<file path="src/rtl/food_placer_if.sv">
// Bundle between the food placer, the game controller (rnd/request) and the snake body store.
// The game side is the master; the placer itself uses the slave modport.
interface food_placer_if;
    logic [6:0] rnd;
    logic       food_request;
    logic       occ_hit;
    logic       occ_query;
    logic [6:0] occ_addr;
    logic [3:0] food_x;
    logic [2:0] food_y;
    logic       food_valid;
    logic       busy;
    logic       grid_full;

    modport master (
        output rnd, food_request, occ_hit,
        input  occ_query, occ_addr, food_x, food_y, food_valid, busy, grid_full
    );

    modport slave (
        input  rnd, food_request, occ_hit,
        output occ_query, occ_addr, food_x, food_y, food_valid, busy, grid_full
    );
endinterface

</file>
<file path="src/rtl/food_placer.sv">
// Picks a free food cell from the PRBS value, checking occupancy against the snake body store.
// Random candidates are tried first; after MAX_TRIES rejections a raster scan guarantees termination.
module food_placer #(
    parameter int GRID_W    = 16,
    parameter int GRID_H    = 8,
    parameter int MAX_TRIES = 8
) (
    input  logic         clock_25,
    input  logic         reset,
    food_placer_if.slave bus
);
    localparam logic [2:0] IDLE       = 3'd0;
    localparam logic [2:0] SAMPLE     = 3'd1;
    localparam logic [2:0] ISSUE      = 3'd2;
    localparam logic [2:0] WAIT       = 3'd3;
    localparam logic [2:0] SCAN_ISSUE = 3'd4;
    localparam logic [2:0] SCAN_WAIT  = 3'd5;

    localparam logic [4:0] W_LIM    = 5'(GRID_W);
    localparam logic [3:0] H_LIM    = 4'(GRID_H);
    localparam logic [3:0] X_LAST   = 4'(GRID_W - 1);
    localparam logic [2:0] Y_LAST   = 3'(GRID_H - 1);
    localparam logic [7:0] TRY_LIM  = 8'(MAX_TRIES);
    localparam logic [7:0] CELL_CNT = 8'(GRID_W * GRID_H);

    logic [2:0] state;
    logic [7:0] tries;
    logic [7:0] scan_cnt;
    logic [3:0] cand_x;
    logic [2:0] cand_y;
    logic       scan_gap;
    logic       occ_query;
    logic [6:0] occ_addr;
    logic [3:0] food_x;
    logic [2:0] food_y;
    logic       food_valid;
    logic       busy;
    logic       grid_full;

    logic [3:0] rnd_x;
    logic [2:0] rnd_y;
    logic       rnd_ok;
    logic [7:0] tries_inc;
    logic [7:0] scan_inc;
    logic [3:0] next_x;
    logic [2:0] next_y;

    assign rnd_x     = bus.rnd[3:0];
    assign rnd_y     = bus.rnd[6:4];
    assign rnd_ok    = ({1'b0, rnd_x} < W_LIM) && ({1'b0, rnd_y} < H_LIM);
    assign tries_inc = (tries < TRY_LIM) ? tries + 8'd1 : tries;
    assign scan_inc  = (scan_cnt < CELL_CNT) ? scan_cnt + 8'd1 : scan_cnt;

    // Raster successor of the current candidate, wrapping the last cell back to (0,0).
    always_comb begin
        next_x = cand_x + 4'd1;
        next_y = cand_y;
        if (cand_x == X_LAST) begin
            next_x = 4'd0;
            next_y = (cand_y == Y_LAST) ? 3'd0 : cand_y + 3'd1;
        end
    end

    always_ff @(posedge clock_25) begin
        if (reset) begin
            state      <= IDLE;
            tries      <= 8'd0;
            scan_cnt   <= 8'd0;
            cand_x     <= 4'd0;
            cand_y     <= 3'd0;
            scan_gap   <= 1'b0;
            occ_query  <= 1'b0;
            occ_addr   <= 7'd0;
            food_x     <= 4'd0;
            food_y     <= 3'd0;
            food_valid <= 1'b0;
            busy       <= 1'b0;
            grid_full  <= 1'b0;
        end else begin
            case (state)
                IDLE: begin
                    if (bus.food_request) begin
                        state      <= SAMPLE;
                        busy       <= 1'b1;
                        food_valid <= 1'b0;
                        grid_full  <= 1'b0;
                        tries      <= 8'd0;
                    end
                end
                SAMPLE: begin
                    if (!rnd_ok) begin
                        tries <= tries_inc;
                        if (tries_inc == TRY_LIM) begin
                            cand_x   <= 4'd0;
                            cand_y   <= 3'd0;
                            scan_cnt <= 8'd0;
                            state    <= SCAN_ISSUE;
                        end
                    end else begin
                        cand_x    <= rnd_x;
                        cand_y    <= rnd_y;
                        occ_addr  <= bus.rnd;
                        occ_query <= 1'b1;
                        state     <= ISSUE;
                    end
                end
                ISSUE: begin
                    occ_query <= 1'b0;
                    state     <= WAIT;
                end
                WAIT: begin
                    if (!bus.occ_hit) begin
                        food_x     <= cand_x;
                        food_y     <= cand_y;
                        food_valid <= 1'b1;
                        busy       <= 1'b0;
                        state      <= IDLE;
                    end else begin
                        tries <= tries_inc;
                        if (tries_inc == TRY_LIM) begin
                            cand_x   <= next_x;
                            cand_y   <= next_y;
                            scan_cnt <= 8'd0;
                            state    <= SCAN_ISSUE;
                        end else begin
                            state <= SAMPLE;
                        end
                    end
                end
                SCAN_ISSUE: begin
                    occ_addr  <= {cand_y, cand_x};
                    occ_query <= 1'b1;
                    scan_cnt  <= scan_inc;
                    scan_gap  <= 1'b1;
                    state     <= SCAN_WAIT;
                end
                SCAN_WAIT: begin
                    // First cycle here is the gap while the body store answers.
                    if (scan_gap) begin
                        occ_query <= 1'b0;
                        scan_gap  <= 1'b0;
                    end else if (!bus.occ_hit) begin
                        food_x     <= cand_x;
                        food_y     <= cand_y;
                        food_valid <= 1'b1;
                        busy       <= 1'b0;
                        state      <= IDLE;
                    end else if (scan_cnt == CELL_CNT) begin
                        grid_full <= 1'b1;
                        busy      <= 1'b0;
                        state     <= IDLE;
                    end else begin
                        cand_x <= next_x;
                        cand_y <= next_y;
                        state  <= SCAN_ISSUE;
                    end
                end
                default: begin
                    state <= IDLE;
                end
            endcase
        end
    end

    assign bus.occ_query  = occ_query;
    assign bus.occ_addr   = occ_addr;
    assign bus.food_x     = food_x;
    assign bus.food_y     = food_y;
    assign bus.food_valid = food_valid;
    assign bus.busy       = busy;
    assign bus.grid_full  = grid_full;
endmodule

</file>
<file path="src/flat_wrapper.sv">
// flat-port wrapper written by rule: the top's interface ports become plain ports
module food_placer_flat 
#(
    parameter int GRID_W    = 16,
    parameter int GRID_H    = 8,
    parameter int MAX_TRIES = 8
)
  (clock_25, reset, bus_rnd, bus_food_request, bus_occ_hit, bus_occ_query, bus_occ_addr, bus_food_x, bus_food_y, bus_food_valid, bus_busy, bus_grid_full);
  food_placer_if bus_i ();
  input  logic clock_25;
  input  logic reset;
  input wire logic [$bits(bus_i.rnd)-1:0] bus_rnd;
  input wire logic [$bits(bus_i.food_request)-1:0] bus_food_request;
  input wire logic [$bits(bus_i.occ_hit)-1:0] bus_occ_hit;
  output wire logic [$bits(bus_i.occ_query)-1:0] bus_occ_query;
  output wire logic [$bits(bus_i.occ_addr)-1:0] bus_occ_addr;
  output wire logic [$bits(bus_i.food_x)-1:0] bus_food_x;
  output wire logic [$bits(bus_i.food_y)-1:0] bus_food_y;
  output wire logic [$bits(bus_i.food_valid)-1:0] bus_food_valid;
  output wire logic [$bits(bus_i.busy)-1:0] bus_busy;
  output wire logic [$bits(bus_i.grid_full)-1:0] bus_grid_full;
  assign bus_i.rnd = bus_rnd;
  assign bus_i.food_request = bus_food_request;
  assign bus_i.occ_hit = bus_occ_hit;
  assign bus_occ_query = bus_i.occ_query;
  assign bus_occ_addr = bus_i.occ_addr;
  assign bus_food_x = bus_i.food_x;
  assign bus_food_y = bus_i.food_y;
  assign bus_food_valid = bus_i.food_valid;
  assign bus_busy = bus_i.busy;
  assign bus_grid_full = bus_i.grid_full;
  food_placer #(.GRID_W(GRID_W), .GRID_H(GRID_H), .MAX_TRIES(MAX_TRIES)) u_core (.clock_25(clock_25), .reset(reset), .bus(bus_i));
endmodule
</file>
<file path="config.mk">
export PLATFORM = ihp-sg13g2
export DESIGN_NAME = food_placer_flat
export DESIGN_NICKNAME = d
export VERILOG_FILES = /design/src/rtl/food_placer_if.sv /design/src/rtl/food_placer.sv /design/src/flat_wrapper.sv
export SDC_FILE = /design/constraint.sdc
export NUM_CORES = 1
export LEC_CHECK = 0
export BUFFER_PORTS_ARGS = -buffer_cell sg13g2_buf_2
export CAP_MARGIN = 40
export CORE_AREA = 22 22 112 115
export DETAILED_ROUTE_END_ITERATION = 10
export DIE_AREA = 0 0 134 137
export MAX_ROUTING_LAYER = Metal4
export PLACE_DENSITY = 0.81
export SETUP_SLACK_MARGIN = 0.5
export SLEW_MARGIN = 20
export SYNTH_ARGS = -nofsm -noshare
export SYNTH_HDL_FRONTEND = slang
export SYNTH_SLANG_ARGS = --single-unit
export TNS_END_PERCENT = 100
</file>
<file path="constraint.sdc">
create_clock -name clock_25 -period 1.3 [get_ports clock_25]
set_clock_uncertainty 0.05 [all_clocks]
set_input_delay 0.13 -clock clock_25 [delete_from_list [all_inputs] [get_ports clock_25]]
set_output_delay 0.13 -clock clock_25 [all_outputs]
set_load 0.01 [all_outputs]
</file>
; ---- Yosys cells after proc, flatten, opt, wreduce, memory -nomap -nowiden
; Index checks and enable logic that the tools add are counted.
[op_classes]
addsub = 4
n_mul = 0
div_mod_pow = 0
order_cmp = 2
n_eq_ne = 20
shifts = 0
muxes = 54
bitwise = 0
n_reduce_logical = 20
[ops]
columns = cell, n
row1 = 2-to-1 mux 8 bit, 6
row2 = 2-to-1 mux 3 bit, 15
row3 = 2-to-1 mux 4 bit, 8
row4 = one-hot mux 8 bit (2 select lines), 2
row5 = one-hot mux 3 bit (6 select lines), 1
row6 = "adder 8 x 1 -> 8 bit, second input constant", 2
row7 = one-hot mux 7 bit (2 select lines), 1
row8 = 2-to-1 mux 1 bit, 12
row9 = "!= test 2 bit, second input constant", 6
row10 = one-hot mux 4 bit (3 select lines), 1
row11 = nonzero test 2 bit, 6
row12 = AND reduction 5 bit, 2
row13 = "equality test 3 bit, second input constant", 3
row14 = one-hot mux 1 bit (3 select lines), 3
row15 = one-hot mux 3 bit (3 select lines), 1
row16 = nonzero test 3 bit, 3
row17 = "equality test 8 x 4 -> 1 bit, second input constant", 1
row18 = "equality test 8 bit, second input constant", 1
row19 = "< comparator 8 x 4 -> 1 bit, second input constant", 1
row20 = "< comparator 8 bit, second input constant", 1
row21 = "!= test 2 x 1 -> 1 bit, second input constant", 4
row22 = one-hot mux 4 bit (2 select lines), 1
row23 = "equality test 3 x 2 -> 1 bit, second input constant", 2
row24 = one-hot mux 3 bit (2 select lines), 1
row25 = other kinds (12), 16
[word_totals]
regBits = 45
latch_bits = 0
ramBits = 0
romBits = 0
input_bits = 11
output_inout_bits = 18
memories = 0

; ---- Depth between registers and ports, before layout
[logic_depth]
depth_word = 7
ltp_mapped = 7

; ---- Least setup slack after synthesis
; No wires, ideal clock.
[synth_timing]
path_kind = register to register
startpoint = register, netlist name u_core.scan_cnt[0]
endpoint = register u_core.occ_addr[0], in the netlist u_core.bus.occ_addr[0]
setup_ns = 0.138
arrival_ns = 0.990
path_slack_ns = 0.121
path_stages_with_launch = 8
n_path_buf = 2
synth_period_minus_slack_ns = 1.179
path_cell_list = dfrbpq_1 -> nor4_2 -> and4_1 -> a221oi_1 -> buf_4 -> buf_8 -> nand4_1 -> a221oi_1
[synth_lines]
columns = element, line
row1 = to (signal assigned), food_placer.sv:102  ; occ_addr <= bus.rnd;
row2 = to (signal assigned), food_placer.sv:131  ; occ_addr <= {cand_y, cand_x};
row3 = to (decl), food_placer.sv:33  ; logic [6:0] occ_addr;

; ---- Worst setup path after layout
[layout_timing]
startpoint = register u_core.state[1]
endpoint = register u_core.food_y[1], in the netlist u_core.bus.food_y[1]
[layout_between]
elab_chain_cells = 3
[layout_rtl]
columns = element, line
row1 = from (decl), food_placer.sv:26  ; logic [2:0] state;
row2 = from (signal assigned), food_placer.sv:66  ; state <= IDLE;
row3 = from (signal assigned), food_placer.sv:83  ; state <= SAMPLE;
row4 = from (signal assigned), food_placer.sv:97  ; state <= SCAN_ISSUE;
row5 = equality test 3 bit / equality test 3 x 2 -> 1 bit (equally long branches), food_placer.sv:80  ; case (state)
row6 = != test 2 bit (no line) / nonzero test 2 bit (equally long branches), -
row7 = AND reduction 2 bit (no line), -
row8 = to (signal assigned), food_placer.sv:114  ; food_y <= cand_y;
row9 = to (signal assigned), food_placer.sv:144  ; food_y <= cand_y;
row10 = to (decl), food_placer.sv:35  ; logic [2:0] food_y;
; Several ways; a longest one is shown, not always the timed one.
; A chain may end at the register's enable or synchronous reset.

==> run_results.csv <==
group,metric,value,unit
status,status,"finished, violations left",
status,violations,"setup timing",
power,peakVddDrop,6530,µV
die,row_count,24,
timing,worst_slew_pin_slew,211,ps
timing,timing.final.ws_setup,-39.0,ps
setup_path,worstSetupPathType,"flip-flop to flip-flop",
setup_path,cp_slowest_cell,"dfrbpq_2",
setup_path,cp_cell_sequence,"nand2b_2, buf_1, o21ai_1, nand3_1, buf_8, mux2_1, and2_1",
die,die_x,134,µm
global_routing,grt_pass1_vias,2582,
synthesis,syn-cell-area,4660,µm²
synthesis,avgSynthCellArea,15.7,µm²
power,p_leak,153,nW
setup_path,worst_setup_path_start_kind,"flip-flop",
clock_network,numCtsBuffers,9,
synthesis,ys_ff_latch,45,
global_routing,grt_remaining_overflow,0,
global_routing,grt_usage,10.8,%
job,max_cap_viol_count,0,
global_routing,grt_pass1_wl,16300,µm
synthesis,synth.area.top_cells,"dfrbpq_1 47%, mux2_1 5.5%, a21oi_1 4.5%, o21ai_1 4.3%, nor2_1 3.9%",
layout,diodes,0,
setup_path,critPathMaxFanout,8,
synthesis,synth_cell_types,32,
setup_path,max_stage_delay,230,ps
timing,fanout_violations,0,
timing,setup_viol,2,
layout,fin_cells,463,
die,pin_count,29,
timing,rsz0062_at_grt,"yes",
synthesis,synth-main-ff-cell,"dfrbpq_1",
layout,design_area,6660,µm²
placement,dp_hpwl,6530,µm
layout,fin_nets,469,
clock_network,clk_path_buf_depth,2,
routing,drc_errors,0,
clock_network,cts_root_buf,"buf_4",
synthesis,syn_inst,297,
synthesis,yosys.cell_count.top_type,"dfrbpq_1",
clock_network,cts_tree,"done",
synthesis,yosys_warnings,1,
layout,final_util,81.8,%
timing,fin_setup_tns,-39.5,ps
timing,finalHoldViolCount,0,
clock_network,htreeDepth,3,
clock_network,clk_latency,240,ps
die,die_h,137,µm
global_routing,antenna_found_initial,0,
placement,io_buffers,28,
setup_path,cp.arrival,1400,ps
setup_path,cp_top_family,"simple AND/OR/NAND/NOR gates",
die,core,8140,µm²
timing,max_freq,747,MHz
clock_network,cts.clk_slew.worst_paths,50,ps
routing,drt_iter0_markers,273,
timing,period_minus_slack,1340,ps
die,tap_cells,0,
routing,routed_wl,11900,µm
power,p_per_area,555,nW/µm²
synthesis,synth.top_cell.area_share,47.4,%
setup_path,required,1360,ps
routing,num_vias,2902,
routing,postRouteAntennaNets,0,
placement,place_inst,382,
hold_path,hp-class,"input port to flip-flop",
timing,fin_crit_sh,103,%
clock_network,clock_sinks,45,
setup_path,critPathCaptureType,"flip-flop",
setup_path,cp.buffers_inverters,2,
routing,drt-pass1-iter-count,5,
layout,syn_to_final_growth,43.1,%
clock_network,cts_hold_buffers,0,
die,die_area,18400,µm²
timing,slew_viol_final,0,
placement,dpl_worst_slack,31.3,ps
timing,slew_headroom,91.6,%
die,initial_core_util,57.2,%
routing,viasPerCell,6.27,
layout,drive_above_1_share,29.6,%
synthesis,yosysSeqAreaShare,47.4,%
synthesis,synth_top_cell_by_area,"dfrbpq_1",
placement,gp_congestion,0.590,
synthesis,synth_commonest_cells,"45 x dfrbpq_1, 25 x nor2_1, 23 x a21oi_1",
global_routing,grt_max_degree,9,
placement,dpl-instance-area,5360,µm²
routing,wl_per_cell,25.7,µm
state kept, by name, summed over array words and instances (netlist names):
register and count:
u_core.bus.occ_addr 7, u_core.bus.food_x 4, u_core.bus.occ_query 1, u_core.bus.busy 1, u_core.tries 8, u_core.state 3
u_core.bus.food_y 3, u_core.bus.grid_full 1, u_core.bus.food_valid 1, u_core.scan_cnt 8, u_core.cand_y 3, u_core.scan_gap 1
u_core.cand_x 4
per-stage QoR:
step | hold slack, ps | power [W]
6_report | 35.7 | 0.00370
5_1_grt | 22.2 | 0.00381
4_1_cts | 32.2 | 0.00353
3_5_place_dp | 215 | 0.00267
3_3_place_gp | 212 | 0.00266
2_1_floorplan | 196 | 0.00253
cell usage in the layout, fill, tap and decap left out:
cell type	n
nand2b_1	5
nor2b_2	3
nor2_1	14
dfrbpq_1	28
buf_8	21
nand3b_1	2
nand2_1	17
xnor2_1	1
a22oi_1	7
nand4_1	10
nand2_2	4
mux2_1	14
nand2b_2	3
tiehi	45
nor2b_1	5
o21ai_1	22
or4_1	1
and2_2	4
nor4_2	6
a21o_1	4
or2_1	7
and2_1	15
inv_1	21
and4_1	3
nor2_2	12
buf_4	13
nor3_2	5
a221oi_1	6
nand3_1	9
a21oi_2	5
buf_2	41
dfrbpq_2	17
buf_16	3
nor3_1	5
a21oi_1	19
and3_1	8
buf_1	58
worst paths after layout:
check	startpoint	endpoint	slack [ps]	cells after the start
max	u_core.state[1]	u_core.bus.food_y[1]	-40	7
min	bus_rnd[4]	u_core.bus.occ_addr[4]	40	3
max reg2reg	u_core.state[1]	u_core.bus.food_y[1]	-40	7
min reg2reg	u_core.tries[5]	u_core.tries[5]	250	1
kinds of logic after synthesis:
family / synth area share, %
flops: 47.4
simple gates: 27.4
mux: 5.46
compound gates: 13.7
buf+inv: 5.69
xor+xnor: 0.312
other cells: 0.156
worst register-to-register path, stage delays in order, from the launching register on:
cell,delay (ps)
dfrbpq_2,230
nand2b_2,150
buf_1,90
o21ai_1,140
nand3_1,150
buf_8,130
mux2_1,150
and2_1,120
per-layer routing:
metal	global-route usage (%)	vias up	wire [µm]
Metal5	-	-	0
Metal4	0.552	0	1420
Metal3	10.8	228	4440
Metal2	21.1	1311	6050
Metal1	-	1363	-
power breakdown:
part | total, W | internal, W | switching (W)
clock network | 0.000636 | 0.000296 | 0.000339
logic | 0.000969 | 0.000506 | 0.000463
registers | 0.00209 | 0.00202 | 0.0000726
total | 0.00370 | 0.00282 | 0.000875
repair_timing:
item                                    in CTS  in global routing
pin swaps                                   38                 23
setup buffers                               42                 23
resized for setup                           58                 36
endpoints found under the setup margin      44                 45
area by class of cell:
| type | count | area, µm² |
|---|---|---|
| Multi-Input combinational cell | 216 | 2380 |
| Tie cell | 45 | 327 |
| Clock buffer | 13 | 160 |
| Fill cell | 271 | 1480 |
| Inverter | 18 | 98.0 |
| Timing Repair Buffer | 123 | 1450 |
| Sequential cell | 45 | 2240 |
| Clock inverter | 3 | 16.3 |
Note: power is estimated with default switching activity, not from simulation.
